--- src/rtl/enc_codeword_gen_16bit.sv ---
// Streaming extended-Hamming (16,11) SECDED encoder with a two-register pipeline,
// full backpressure and an optional per-word error-injection XOR mask.
module enc_codeword_gen_16bit #(
  parameter int CNT_W     = 16,
  parameter int INJECT_EN = 1
) (
  input  logic             clk,
  input  logic             rst,
  input  logic [10:0]      data_in,
  input  logic [15:0]      inj_mask,
  input  logic             in_valid,
  output logic             in_ready,
  output logic [15:0]      codeword_out,
  output logic             out_valid,
  input  logic             out_ready,
  output logic [CNT_W-1:0] word_cnt,
  output logic             busy
);

  logic        s1_valid;
  logic [10:0] s1_data;
  logic [15:0] s1_mask;
  logic        s2_valid;
  logic        load1;
  logic        load2;
  logic [15:0] enc_word;
  logic [15:0] eff_mask;

  // Parity columns follow the decoder's parity-check matrix; c11 closes overall parity.
  function automatic logic [15:0] encode(input logic [10:0] d);
    logic p15, p14, p13, p12, p11;
    p15 = d[0] ^ d[2] ^ d[4] ^ d[6] ^ d[7] ^ d[9] ^ d[10];
    p14 = d[0] ^ d[1] ^ d[4] ^ d[5] ^ d[7] ^ d[8] ^ d[10];
    p13 = d[0] ^ d[1] ^ d[2] ^ d[3] ^ d[7] ^ d[8] ^ d[9];
    p12 = d[0] ^ d[1] ^ d[2] ^ d[3] ^ d[4] ^ d[5] ^ d[6];
    p11 = (^d) ^ p12 ^ p13 ^ p14 ^ p15;
    return {p15, p14, p13, p12, p11, d};
  endfunction

  assign in_ready  = ~s1_valid | ~s2_valid | out_ready;
  assign load1     = in_valid & in_ready;
  assign load2     = s1_valid & (~s2_valid | out_ready);
  assign out_valid = s2_valid;
  assign busy      = s1_valid | s2_valid;
  assign enc_word  = encode(s1_data);
  assign eff_mask  = (INJECT_EN != 0) ? s1_mask : 16'h0000;

  always_ff @(posedge clk) begin
    if (rst) begin
      s1_valid <= 1'b0;
      s1_data  <= '0;
      s1_mask  <= '0;
    end else begin
      if (load1) begin
        s1_valid <= 1'b1;
        s1_data  <= data_in;
        s1_mask  <= inj_mask;
      end else if (load2) begin
        s1_valid <= 1'b0;
      end
    end
  end

  // Stage 2 holds its word until downstream takes it; a refill may overlap the drain.
  always_ff @(posedge clk) begin
    if (rst) begin
      s2_valid     <= 1'b0;
      codeword_out <= 16'h0000;
    end else begin
      if (load2) begin
        s2_valid     <= 1'b1;
        codeword_out <= enc_word ^ eff_mask;
      end else if (out_ready) begin
        s2_valid <= 1'b0;
      end
    end
  end

  always_ff @(posedge clk) begin
    if (rst) begin
      word_cnt <= '0;
    end else if (s2_valid & out_ready) begin
      word_cnt <= word_cnt + CNT_W'(1);
    end
  end

endmodule

--- config.mk ---
export PLATFORM = ihp-sg13g2
export DESIGN_NAME = enc_codeword_gen_16bit
export DESIGN_NICKNAME = d
export VERILOG_FILES = /design/src/rtl/enc_codeword_gen_16bit.sv
export SDC_FILE = /design/constraint.sdc
export NUM_CORES = 1
export LEC_CHECK = 0
export ABC_AREA = 1
export BUFFER_PORTS_ARGS = -buffer_cell sg13g2_buf_2
export CORE_ASPECT_RATIO = 2
export CORE_MARGIN = 20
export CORE_UTILIZATION = 59
export DETAILED_ROUTE_END_ITERATION = 8
export MAX_ROUTING_LAYER = Metal4
export PLACE_DENSITY = 0.91
export SYNTH_ARGS = -nofsm -noshare
export SYNTH_HDL_FRONTEND = slang
export SYNTH_SLANG_ARGS = --single-unit
--- constraint.sdc ---
create_clock -name clk -period 3.9 [get_ports clk]
set_input_delay 1.17 -clock clk [delete_from_list [all_inputs] [get_ports clk]]
set_output_delay 1.17 -clock clk [all_outputs]
set_load 0.005 [all_outputs]
After elaboration in Yosys (flattened, before gate mapping) --
Index checks and enable logic that the tools add are counted. Widths: inputs -> output; s select.
Word-level totals: bits in registers 61, logic and storage cells 48
Operators by class: $add $sub $neg 1, mux-type cells 4, bitwise logic cells 34, reduce and logical (&&, ||, !) cells 3
Operators by type and width (count):
- $xor 1x1->1 | 24
- $add 16x1->16 const B | 1
- $xor 16x16->16 | 1
- $reduce_xor 11->1 | 1
- $mux 1 | 4
- $or 1x1->1 | 4
- $reduce_bool 2->1 | 2
- $and 1x1->1 | 3
- $not 1->1 | 2

Longest topological paths before layout --
Gate-level depths: netlist of run 1.
depth in word-level cells 11, gate-level depth with buffers 9

Worst setup path after synthesis of run 1 --
Ideal clock, no wire load.
path type input -> output, start input out_ready, end output in_ready, arrival 1.306 ns, required time 2.730 ns, setup slack 1.424 ns, cell stages on the path 2, buffers on the path 0, path through inv_1 -> nand3_1
Between the ends: longest elaborated chain between the ends 1
RTL lines:
- start: declaration | RTL line 15 | input logic out_ready,
- $or 1x1->1 | RTL line 40 | assign in_ready = ~s1_valid | ~s2_valid | out_ready;
- end: declaration | RTL line 12 | output logic in_ready,
Every way passes these cells.

Final worst setup path of run 1 --
Same ends and word-level chain as after synthesis.

==> PnR_summary.wiki, run 1 <==
{| class="wikitable"
! Metric !! Value
|-
| DRC marker count from the first detailed-route iteration || 146
|-
| Syn Area/Cell || 16.9 um2
|-
| Height of the die || 173 um
|-
| Row cnt || 34
|-
| Final hold violations || 0
|-
| Synthesis-stage register bit count || 61
|-
| Switch Pwr || 0.263 mW
|-
| Starting utilization of the core area || 61.4%
|-
| Total Metal3 wirelength after detailed routing || 3380 um
|-
| Final setup violating endpoints || 0
|-
| Ratio of cells with drive above 1 in the final layout || 19.4%
|-
| Worst Clk Skew || 0.00351 ns
|-
| Cell chain of the critical path || buf_2 > inv_1 > nand3_1 > buf_2
|-
| Crit path max-delay cell type || nand3_1
|-
| Final slew viol count || 0
|-
| RSZ-0062 raised after global routing || no
|-
| Primary flip-flop cell chosen by synthesis mapping || dfrbpq_1
|-
| Pint || 1.26 mW
|-
| Core footprint || 8510 um2
|-
| Post-synthesis cell count || 309
|-
| Residual overflow from global routing || 0
|-
| Xor and xnor area share after synthesis || 9.99%
|-
| Sequential cell area || 2990 um2
|-
| CP Class || primary input to output pin
|-
| Register clock-pin slew on the reported worst setup and hold paths || 0.03 ns
|-
| Count of unresolved DRC violations after routing || 0
|-
| CP most frequent cell || buf_2
|-
| Cell variety after synth || 20
|-
| Number of warnings issued by yosys || 1
|-
| Run status || finished, violations left
|-
| Post-detailed-placement half-perimeter wirelength || 7860 um
|-
| Worst vdd ir || 2.54 mV
|-
| Vias in the first global route || 2237
|-
| Worst setup SP type || primary input
|-
| WL Metal2 || 6100 um
|-
| Detailed-routed wire length on Metal4 || 317 um
|-
| I/O pin cnt || 66
|-
| Buffers added on ports || 65
|-
| Final instance area || 6700 um2
|-
| # clock sinks || 61
|-
| Timing-limited maximum frequency || 0.374 GHz
|-
| Critical path data required time || 2.73 ns
|-
| CP max FO || 3
|-
| Worst Setup End Kind || output pin
|-
| Post-CTS setup buffer count || 0
|-
| Routed WL per cell || 21.4 um
|-
| Total wire length after detailed routing || 9800 um
|-
| Failing checks || fanout limit
|-
| Number of detailed-routing iterations run before antenna repair || 4
|-
| # fillers || 363
|-
| Die Width || 107 um
|-
| Fraction of the mapped netlist area in simple logic gates || 10.6%
|-
| Final sum of negative setup slack || 0 ns
|-
| Worst relative slew slack || 89.9%
|-
| First-pass GRT wire length || 15200 um
|-
| Antenna diodes || 0
|-
| Multiplexer share of the synthesized area || 0%
|-
| Cell leakage power || 154 nW
|-
| Clock Power Share || 31.6%
|-
| H-tree lvl count || 4
|-
| Area of the die || 18500 um2
|-
| Max Cap Viol || 0
|-
| Global Route Usage Sum || 10.8%
|-
| Post-place instance area || 6290 um2
|-
| Initial antenna violation count || 0
|-
| Top cell family by delay on the critical path || buffers and inverters
|-
| Main combinational cell family by area after synthesis || compound AO/OA/AOI/OAI gates
|-
| Source-to-sink clock delay at the later pin of the worst-skew pair || 0.33 ns
|-
| Mean number of vias per cell || 5.24
|-
| Area delta synth->final || 28.1%
|-
| Data arrival time of the critical path || 1.50 ns
|-
| Total buffers and inverters traversed by the critical path || 3
|-
| Buffer depth of the longest clock path || 2
|-
| TritonCTS clock tree || built
|-
| Pin count of the biggest net entering global routing || 17
|-
| Hold_buf cts || 0
|-
| Power per cell area || 227 nW/um2
|-
| Number of instances resized during post-cts repair || 0
|-
| Routability cong. || 0.650
|-
| Area fraction in compound gates after synthesis || 15.3%
|-
| Clock tree root driver cell || buf_4
|-
| Number of nets with antenna violations after routing || 0
|-
| Number of nets in the final layout || 489
|-
| Via count || 2406
|-
| Tapcells || 0
|-
| Post-synthesis cell area || 5230 um2
|-
| Type of the most critical hold path || register to register
|-
| Critical path's largest stage delay || 0.11 ns
|-
| Combined area of the multi-input logic cells || 1880 um2
|-
| Final min period || 2.67 ns
|-
| Number of max-fanout violations in the final report || 1
|-
| Switching power as a share of total power || 17.3%
|-
| Sequential fraction of design power || 59.4%
|-
| Number of buffers inserted during clock tree synthesis || 17
|-
| Worst-Margin Slew || 0.252 ns
|-
| Part of the total power dissipated in combinational logic || 9.0%
|-
| Final period util || 68.5%
|-
| Sequential fraction of the synthesis area || 57.1%
|}
==> through the flow <==
stage	worst slack, ns	std cells	utilization [%]	total power [mW]	hold slack, ns
after CTS	1.23	459	78.7	1.53	0.297
after floorplan	1.42	369	-	0.999	0.274
after global routing	1.21	459	78.7	1.57	0.313
after global placement	1.25	439	73.9	1.04	0.285
after detailed placement	1.23	439	73.9	1.05	0.288
final	1.23	459	78.7	1.52	0.295
==> cell families after synthesis <==
| family | after synthesis |
|---|---|
| compound gates | 88 |
| simple gates | 62 |
| flops | 61 |
| buf+inv | 61 |
| xor+xnor | 36 |
| other cells | 1 |
==> worst register-to-register path, delay by kind of cell, from the launching register on <==
kind             cells  stage delay [ns]
flip-flops           1             0.22
AND/OR/NAND/NOR      9             1.21
==> layer usage <==
metal / vias up / track usage, % / share of wire, %
Metal1: 1292 / - / -
Metal2: 1061 / 23.4 / 62
Metal3: 53 / 9.33 / 35
Metal4: 0 / 0 / 3.2
Metal5: - / - / 0
==> power by group through the flow <==
stage                     registers (mW)  clock network [mW]  logic (mW)
after floorplan                    0.909                   0      0.0902
after detailed placement           0.912                   0       0.135
after global routing               0.907               0.515       0.151
after CTS                          0.905               0.490       0.136
final                              0.905               0.482       0.137
after global placement             0.911                   0       0.131
==> flip-flops by register name, summed over array words and instances, names as in the netlist <==
signal / cells
codeword_out: 16
out_valid: 1
word_cnt: 16
eff_mask: 16
s1_data: 11
s1_valid: 1
==> layout by cell type, fill, tap and decap left out, drive strengths merged <==
master  Yosys  routed
dfrbpq     61      61
nand2      10      10
xor2        3       3
nand2b      2       2
inv        46      49
o21ai      43      43
a21oi      45      45
buf        15     102
nor3       20      20
nand4       3       3
nor4        1       1
nor2       19      19
tiehi       1      61
nand3       4       4
nor2b       3       3
xnor2      33      33
==> worst paths after layout <==
check	cells after the start	startpoint	slack, ns	endpoint
setup / recovery	4	out_ready	1.23	in_ready
hold / removal	2	eff_mask[10]$_SDFFE_PP0P_	0.29	eff_mask[10]$_SDFFE_PP0P_
setup reg to reg	9	word_cnt[0]$_SDFFE_PP0P_	2.35	word_cnt[15]$_SDFFE_PP0P_
hold reg to reg	2	eff_mask[10]$_SDFFE_PP0P_	0.29	eff_mask[10]$_SDFFE_PP0P_
==> layout make-up <==
cell class	count	share of cell area [%]
Clock buffer	17	5.85
Clock inverter	3	0.244
Inverter	46	3.74
Multi-Input combinational cell	186	28.0
Sequential cell	61	44.6
Tie cell	61	6.61
Timing Repair Buffer	85	11.0
==> synthesized netlist by cell type (2+ instances only) <==
library cell / instances / area [um2]
buf_1: 15 / 109
nor3_2: 3 / 49.0
xor2_1: 3 / 43.5
nand2_1: 8 / 58.1
inv_1: 46 / 250
o21ai_1: 43 / 390
nand2_2: 2 / 21.8
nor3_1: 17 / 154
nand4_1: 3 / 32.7
dfrbpq_1: 61 / 2990
nand3_1: 4 / 36.3
xnor2_1: 33 / 479
a21oi_1: 45 / 408
nor2_1: 19 / 138
nor2b_1: 2 / 18.1
Power figures use the tool's default switching activity.
==> inputs of run 2 (changes only) <==
Settings changed: CORE_UTILIZATION 59 to 49, PLACE_DENSITY 0.91 to 0.81.
Clock period 3.9 ns to 2.2 ns, I/O delays scaled along.
==> run 2 against run 1 <==
The run still ends with fanout limit unresolved. Register-to-register slack got worse by 1.6 ns. First-iteration DRC count unchanged. Clock-buffer cell count unchanged. Largest power group unchanged.
==> PnR_summary.wiki, run 2 (synthesis gave the netlist of run 1 again) <==
{| class="wikitable"
! Metric !! Value
|-
| Minimum hold slack || 0.296 ns (was 0.295 ns)
|-
| Timing-limited maximum frequency || 0.585 GHz
|-
| Die Width || 113 um (was 107 um)
|-
| Most common cell after layout, fill and taps aside || buf_2 (unchanged)
|-
| Number of nets with antenna violations after routing || 0 (unchanged)
|-
| Number of nets in the final layout || 493 (was 489)
|-
| # clock sinks || 61 (unchanged)
|-
| Core footprint || 10100 um2 (was 8510 um2)
|-
| Worst Clk Skew || 0.00604 ns (was 0.00351 ns)
|-
| Data arrival time of the critical path || 1.05 ns (was 1.50 ns)
|-
| Area delta synth->final || 35.5% (was 28.1%)
|-
| Number of detailed-routing iterations run before antenna repair || 4 (unchanged)
|-
| Residual overflow from global routing || 0 (unchanged)
|-
| Cell leakage power || 239 nW (was 154 nW)
|-
| Combined area of the multi-input logic cells || 1880 um2 (unchanged)
|-
| Row cnt || 37 (was 34)
|-
| Register clock-pin slew on the reported worst setup and hold paths || 0.03 ns (about the same)
|-
| Number of buffers inserted during clock tree synthesis || 17 (unchanged)
|-
| Initial antenna violation count || 0 (unchanged)
|-
| HP Start || eff_mask[12]$_SDFFE_PP0P_ (was eff_mask[10]$_SDFFE_PP0P_)
|-
| Reg-to-Reg Start || word_cnt[0]$_SDFFE_PP0P_ (unchanged)
|-
| Worst Setup End Kind || output pin (unchanged)
|-
| Hold_buf cts || 0 (unchanged)
|-
| Sequential cell area || 2990 um2 (unchanged)
|-
| Vias in the first global route || 2338 (was 2237)
|-
| First-pass GRT wire length || 15400 um (was 15200 um)
|-
| Highest-count cells in the layout ignoring fill and taps || buf_2 (65), dfrbpq_1 (61), tiehi (61) (unchanged)
|-
| DRC marker count from the first detailed-route iteration || 146 (unchanged)
|-
| Final period util || 77.6%
|-
| Hold Path Stages || 2 (unchanged)
|-
| CP Class || primary input to output pin (unchanged)
|-
| Failing checks || fanout limit (unchanged)
|-
| Number of instances resized during post-cts repair || 0 (unchanged)
|-
| Final sum of negative setup slack || 0 ns (unchanged)
|-
| Final slew viol count || 0 (unchanged)
|-
| Sequential fraction of design power || 48.2% (was 59.4%)
|-
| Post-route non-filler standard cell count || 463 (was 459)
|-
| Clock tree root driver cell || buf_8 (was buf_4)
|-
| Clock Power Share || 44.5% (was 31.6%)
|-
| Post-detailed-placement half-perimeter wirelength || 7650 um (was 7860 um)
|-
| Worst-Margin Slew || 0.214 ns (was 0.252 ns)
|-
| Reg-to-reg endpoint || word_cnt[15]$_SDFFE_PP0P_ (unchanged)
|-
| Worst R2R Setup Slack || 0.72 ns (was 2.35 ns)
|-
| Final min period || 1.71 ns
|-
| Pint || 2.78 mW (was 1.26 mW)
|-
| TritonCTS clock tree || built (unchanged)
|-
| Via count || 2357 (was 2406)
|-
| Reg2reg path depth || 9 (unchanged)
|-
| Post-CTS setup buffer count || 0 (unchanged)
|-
| Type of the most critical hold path || register to register (unchanged)
|-
| Part of the total power dissipated in combinational logic || 7.2% (was 9.0%)
|-
| H-tree lvl count || 4 (unchanged)
|-
| Antenna diodes || 0 (unchanged)
|-
| Routability cong. || 0.637 (was 0.650)
|-
| Switching power as a share of total power || 16.6% (was 17.3%)
|-
| Number of max-fanout violations in the final report || 1 (unchanged)
|-
| CP max FO || 3 (unchanged)
|-
| Power per cell area || 470 nW/um2 (was 227 nW/um2)
|-
| Final setup violating endpoints || 0 (unchanged)
|-
| Buffers added on ports || 65 (unchanged)
|-
| Routed WL per cell || 21.3 um (was 21.4 um)
|-
| RSZ-0062 raised after global routing || no (unchanged)
|-
| Max Cap Viol || 0 (unchanged)
|-
| Final cell utilization of the core || 69.9% (was 78.7%)
|-
| Height of the die || 186 um (was 173 um)
|-
| Starting utilization of the core area || 51.6% (was 61.4%)
|-
| Tapcells || 0 (unchanged)
|-
| Total wire length after detailed routing || 9890 um (was 9800 um)
|-
| Pin count of the biggest net entering global routing || 17 (unchanged)
|-
| Overall power || 3.33 mW (was 1.52 mW)
|-
| Endpoint of the worst hold path || eff_mask[12]$_SDFFE_PP0P_ (was eff_mask[10]$_SDFFE_PP0P_)
|-
| Final hold violations || 0 (unchanged)
|-
| Switch Pwr || 0.554 mW (was 0.263 mW)
|-
| Ratio of cells with drive above 1 in the final layout || 19.2% (was 19.4%)
|-
| Buffer depth of the longest clock path || 2 (unchanged)
|-
| # fillers || 478 (was 363)
|-
| Global Route Usage Sum || 9.81% (was 10.8%)
|-
| Area of the die || 21000 um2 (was 18500 um2)
|-
| Worst vdd ir || 3.40 mV (was 2.54 mV)
|-
| Worst relative slew slack || 91.4% (was 89.9%)
|-
| I/O pin cnt || 66 (unchanged)
|-
| Count of unresolved DRC violations after routing || 0 (unchanged)
|-
| Run status || finished, violations left (unchanged)
|-
| Source-to-sink clock delay at the later pin of the worst-skew pair || 0.29 ns (was 0.33 ns)
|-
| Critical path data required time || 1.54 ns (was 2.73 ns)
|-
| Cell count after placement || 443 (was 439)
|-
| Mean number of vias per cell || 5.09 (was 5.24)
|-
| Worst setup SP type || primary input (unchanged)
|}
[run 2: changes by cell type in the layout (fill, tap and decap cells not counted)]
cell,before,now
buf_4,1,0
buf_1,20,24
buf_8,16,1
buf_16,0,16
[run 2: per-stage QoR]
step,setup WS [ns],cell area (um2)
6_report,0.492,7090
3_3_place_gp,0.305,6320
5_1_grt,0.395,7090
2_1_floorplan,0.477,5670
3_5_place_dp,0.248,6320
4_1_cts,0.478,7090
[run 2: area by class of cell]
cell class | count | area share [%]
clock inverter | 3 | 0.230
tie | 61 | 6.25
sequential | 61 | 42.2
clock buffer | 17 | 10.6
timing repair buffer | 89 | 10.8
multi-input combinational | 186 | 26.5
inverter | 46 | 3.53
[run 2: power by group through the flow]
stage / clock (mW) / combinational [mW] / sequential, mW
2_1_floorplan: 0 / 0.160 / 1.61
3_3_place_gp: 0 / 0.235 / 1.62
3_5_place_dp: 0 / 0.239 / 1.62
4_1_cts: 1.51 / 0.242 / 1.61
5_1_grt: 1.56 / 0.269 / 1.61
6_report: 1.48 / 0.241 / 1.61
[run 2: worst max path at each step]
stage,startpoint,endpoint,slack (ns)
detailed placement,out_ready,word_cnt[15]$_SDFFE_PP0P_,0.25
global placement,out_ready,word_cnt[15]$_SDFFE_PP0P_,0.30
floorplan,out_ready,word_cnt[15]$_SDFFE_PP0P_,0.48
finish,out_ready,in_ready,0.49
global route,out_ready,word_cnt[15]$_SDFFE_PP0P_,0.40
CTS,out_ready,in_ready,0.48
[run 2: critical path: stages]
cell	delay (ns)
buf_2	0.07
inv_1	0.05
nand3_1	0.14
buf_2	0.12
[run 2: metal layers]
metal / GRT usage, % / vias up / wire, um / share of wire [%]
Metal5: - / - / 0 / 0
Metal1: - / 1306 / - / -
Metal4: 0 / 0 / 150 / 1.5
Metal2: 20.6 / 1023 / 6140 / 62
Metal3: 9.06 / 28 / 3590 / 36
==> inputs of run 3 (changes only) <==
Settings changed: ABC_AREA 1 to 0.
Clock period 2.2 ns to 1.5 ns, I/O delays scaled along.
==> run 3 against run 2 <==
The flow still finishes with violations (fanout limit). Combinational power increased by 29%. Routed wire length rose by 0.20%. First-iteration DRC count decreased by 29%. Sequential share of layout area is 0.97 points lower. Cell area is 2.4% higher. Clock skew is 0.00083 ns higher. Utilization shrank 0.69 points. Hold slack gained 0.0098 ns. Register-to-register slack got worse by 0.51 ns. Worst setup slack worse by 0.42 ns. Sequential power rose by 44%. Synthesized cell count stayed put.
==> PnR_summary.wiki, run 3 <==
{| class="wikitable"
! Metric !! Value
|-
| Number of detailed-routing iterations run before antenna repair || 4 (unchanged)
|-
| Synthesis-stage register bit count || 61 (unchanged)
|-
| Post-synthesis cell area || 5290 um2 (was 5230 um2)
|-
| Worst setup slack after placement || -0.0662 ns (was 0.248 ns)
|-
| Residual overflow from global routing || 0 (unchanged)
|-
| Minimum hold slack || 0.306 ns (was 0.296 ns)
|-
| # clock sinks || 61 (unchanged)
|-
| Routability cong. || 0.617 (was 0.637)
|-
| RSZ-0062 raised after global routing || no (unchanged)
|-
| Height of the die || 187 um (was 186 um)
|-
| Failing checks || fanout limit (unchanged)
|-
| Syn Area/Cell || 17.1 um2 (was 16.9 um2)
|-
| Power per cell area || 662 nW/um2 (was 470 nW/um2)
|-
| Global routing Metal2 resource utilization || 21.4% (was 20.6%)
|-
| Initial antenna violation count || 0 (unchanged)
|-
| Routed WL per cell || 21.0 um (was 21.3 um)
|-
| Pin count of the biggest net entering global routing || 17 (unchanged)
|-
| Clock tree root driver cell || buf_8 (unchanged)
|-
| CP max FO || 4 (was 3)
|-
| Buffer depth of the longest clock path || 2 (unchanged)
|-
| Hold_buf cts || 0 (unchanged)
|-
| Via count || 2305 (was 2357)
|-
| DRC marker count from the first detailed-route iteration || 103 (was 146)
|-
| Most numerous cell in the Yosys netlist || dfrbpq_1 (unchanged)
|-
| Vias in the first global route || 2380 (was 2338)
|-
| Worst relative slew slack || 92.3% (was 91.4%)
|-
| Number of warnings issued by yosys || 1 (unchanged)
|-
| Data arrival time of the critical path || 0.97 ns (was 1.05 ns)
|-
| Post-CTS setup buffer count || 0 (unchanged)
|-
| Setup slack of the critical path after layout || 0.0758 ns (was 0.492 ns)
|-
| Most common cell after layout, fill and taps aside || buf_2 (unchanged)
|-
| Source-to-sink clock delay at the later pin of the worst-skew pair || 0.29 ns (about the same)
|-
| Die Width || 113 um (about the same)
|-
| Worst setup SP type || primary input (unchanged)
|-
| Number of nets with antenna violations after routing || 0 (unchanged)
|-
| Cell variety after synth || 19 (was 20)
|-
| Max Cap Viol || 0 (unchanged)
|-
| CP most frequent cell || buf_2 (unchanged)
|-
| Portion of synthesized cell area occupied by the leading cell type || 56.5% (was 57.1%)
|-
| Worst vdd ir || 7.64 mV (was 3.40 mV)
|-
| Post-synthesis cell count || 309 (unchanged)
|-
| Total wire length after detailed routing || 9910 um (was 9890 um)
|-
| Register clock-pin slew on the reported worst setup and hold paths || 0.03 ns (about the same)
|-
| Critical path's largest stage delay || 0.17 ns (was 0.14 ns)
|-
| Mean number of vias per cell || 4.89 (was 5.09)
|-
| Post-detailed-placement half-perimeter wirelength || 7830 um (was 7650 um)
|-
| Run status || finished, violations left (unchanged)
|-
| Worst Setup End Kind || output pin (unchanged)
|-
| Area of the die || 21200 um2 (was 21000 um2)
|-
| Final min period || 1.42 ns
|-
| Number of nets in the final layout || 501 (was 493)
|-
| Final slew viol count || 0 (unchanged)
|-
| Final period util || 94.9%
|-
| # fillers || 494 (was 478)
|-
| Worst Clk Skew || 0.00687 ns (was 0.00604 ns)
|-
| Number of instances resized during post-cts repair || 0 (unchanged)
|-
| First-pass GRT wire length || 15700 um (was 15400 um)
|-
| Timing-limited maximum frequency || 0.702 GHz
|-
| Routing usage on Metal3 || 8.69% (was 9.06%)
|-
| Highest-count cells in the layout ignoring fill and taps || buf_2 (70), dfrbpq_1 (61), tiehi (61) (was buf_2 (65), dfrbpq_1 (61), tiehi (61))
|-
| Crit path max-delay cell type || or2_1 (was nand3_1)
|-
| Cell leakage power || 251 nW (was 239 nW)
|-
| Critical path data required time || 1.05 ns (was 1.54 ns)
|-
| Sequential fraction of the synthesis area || 56.5% (was 57.1%)
|-
| Global routing's busiest layer || Metal2 (unchanged)
|-
| H-tree lvl count || 4 (unchanged)
|-
| Count of unresolved DRC violations after routing || 0 (unchanged)
|-
| CP Class || primary input to output pin (unchanged)
|-
| Number of buffers inserted during clock tree synthesis || 17 (unchanged)
|-
| Starting utilization of the core area || 50.5% (was 51.6%)
|-
| Metal4 Track Usage GR || 0% (unchanged)
|-
| Number of max-fanout violations in the final report || 1 (unchanged)
|-
| Tapcells || 0 (unchanged)
|-
| Final setup violating endpoints || 0 (unchanged)
|-
| Area delta synth->final || 37.1% (was 35.5%)
|-
| Final hold violations || 0 (unchanged)
|-
| Synth top area cells || dfrbpq_1 (56%), xnor2_1 (12%), nand2_1 (8.2%) (was dfrbpq_1 (57%), xnor2_1 (9.2%), a21oi_1 (7.8%))
|-
| Commonest cells in the synthesized netlist || dfrbpq_1 (61), nand2_1 (60), nor2_1 (49) (was dfrbpq_1 (61), inv_1 (46), a21oi_1 (45))
|-
| I/O pin cnt || 66 (unchanged)
|-
| Ratio of cells with drive above 1 in the final layout || 19.5% (was 19.2%)
|-
| Antenna diodes || 0 (unchanged)
|-
| Primary flip-flop cell chosen by synthesis mapping || dfrbpq_1 (unchanged)
|-
| Core footprint || 10500 um2 (was 10100 um2)
|-
| Global Route Usage Sum || 9.89% (was 9.81%)
|-
| Type of the most critical hold path || register to register (unchanged)
|-
| Row cnt || 38 (was 37)
|-
| TritonCTS clock tree || built (unchanged)
|-
| Cell chain of the critical path || buf_2 > buf_1 > nand2b_1 > or2_1 > buf_2 (was buf_2 > inv_1 > nand3_1 > buf_2)
|-
| Largest area contributor in the netlist || dfrbpq_1 (unchanged)
|-
| Final sum of negative setup slack || 0 ns (unchanged)
|-
| Worst-Margin Slew || 0.192 ns (was 0.214 ns)
|-
| Buffers added on ports || 65 (unchanged)
|}
==> run 3: report_power, final <==
part | internal [mW] | switching, mW | total (mW)
Sequential | 2.29 | 0.0346 | 2.32
Combinational | 0.147 | 0.164 | 0.311
Clock | 1.60 | 0.572 | 2.17
Total | 4.03 | 0.771 | 4.81
==> run 3: final cells by class <==
class / instances / area (um2) / area share, %
Clock buffer: 17 / 749 / 10.3
Inverter: 7 / 38.1 / 0.525
Multi-Input combinational cell: 226 / 2160 / 29.7
Timing Repair Buffer: 96 / 864 / 11.9
Clock inverter: 3 / 16.3 / 0.225
Tie cell: 61 / 443 / 6.10
Sequential cell: 61 / 2990 / 41.2
==> run 3: logic make-up after synthesis <==
group,count (synthesis),synth area share [%]
AOI/OAI and AO/OA,46,7.89
other,1,0.137
buffers and inverters,21,2.64
DFF,61,56.5
and+or+nand+nor,128,18.6
xor gates and xnor gates,52,14.3
==> run 3: worst max-delay path: cells and delay by family <==
kind,cells,cell delay (ns)
and+or+nand+nor,2,0.30
buffers and inverters,3,0.22
==> run 3: final timing paths <==
check / start / endpoint / slack, ns / cells past startpoint
min: codeword_out[8]$_SDFFE_PP0P_ / codeword_out[8]$_SDFFE_PP0P_ / 0.31 / 2
min reg2reg: codeword_out[8]$_SDFFE_PP0P_ / codeword_out[8]$_SDFFE_PP0P_ / 0.31 / 2
max reg2reg: word_cnt[0]$_SDFFE_PP0P_ / word_cnt[11]$_SDFFE_PP0P_ / 0.21 / 6
max: out_ready / in_ready / 0.08 / 5
==> run 3: routing by layer <==
layer | routed length, um | up-vias
Metal1 | - | 1304
Metal2 | 6320 | 989
Metal3 | 3500 | 12
Metal4 | 81 | 0
Metal5 | 0 | -
==> run 3: metrics by stage <==
stage	utilization [%]	area [um2]	instances	total power [mW]
6_report	69.2	7250	471	4.81
5_1_grt	69.2	7250	471	4.95
4_1_cts	69.2	7250	471	4.83
3_5_place_dp	61.9	6490	451	2.65
3_3_place_gp	61.9	6490	451	2.64
2_1_floorplan	-	5730	369	2.53
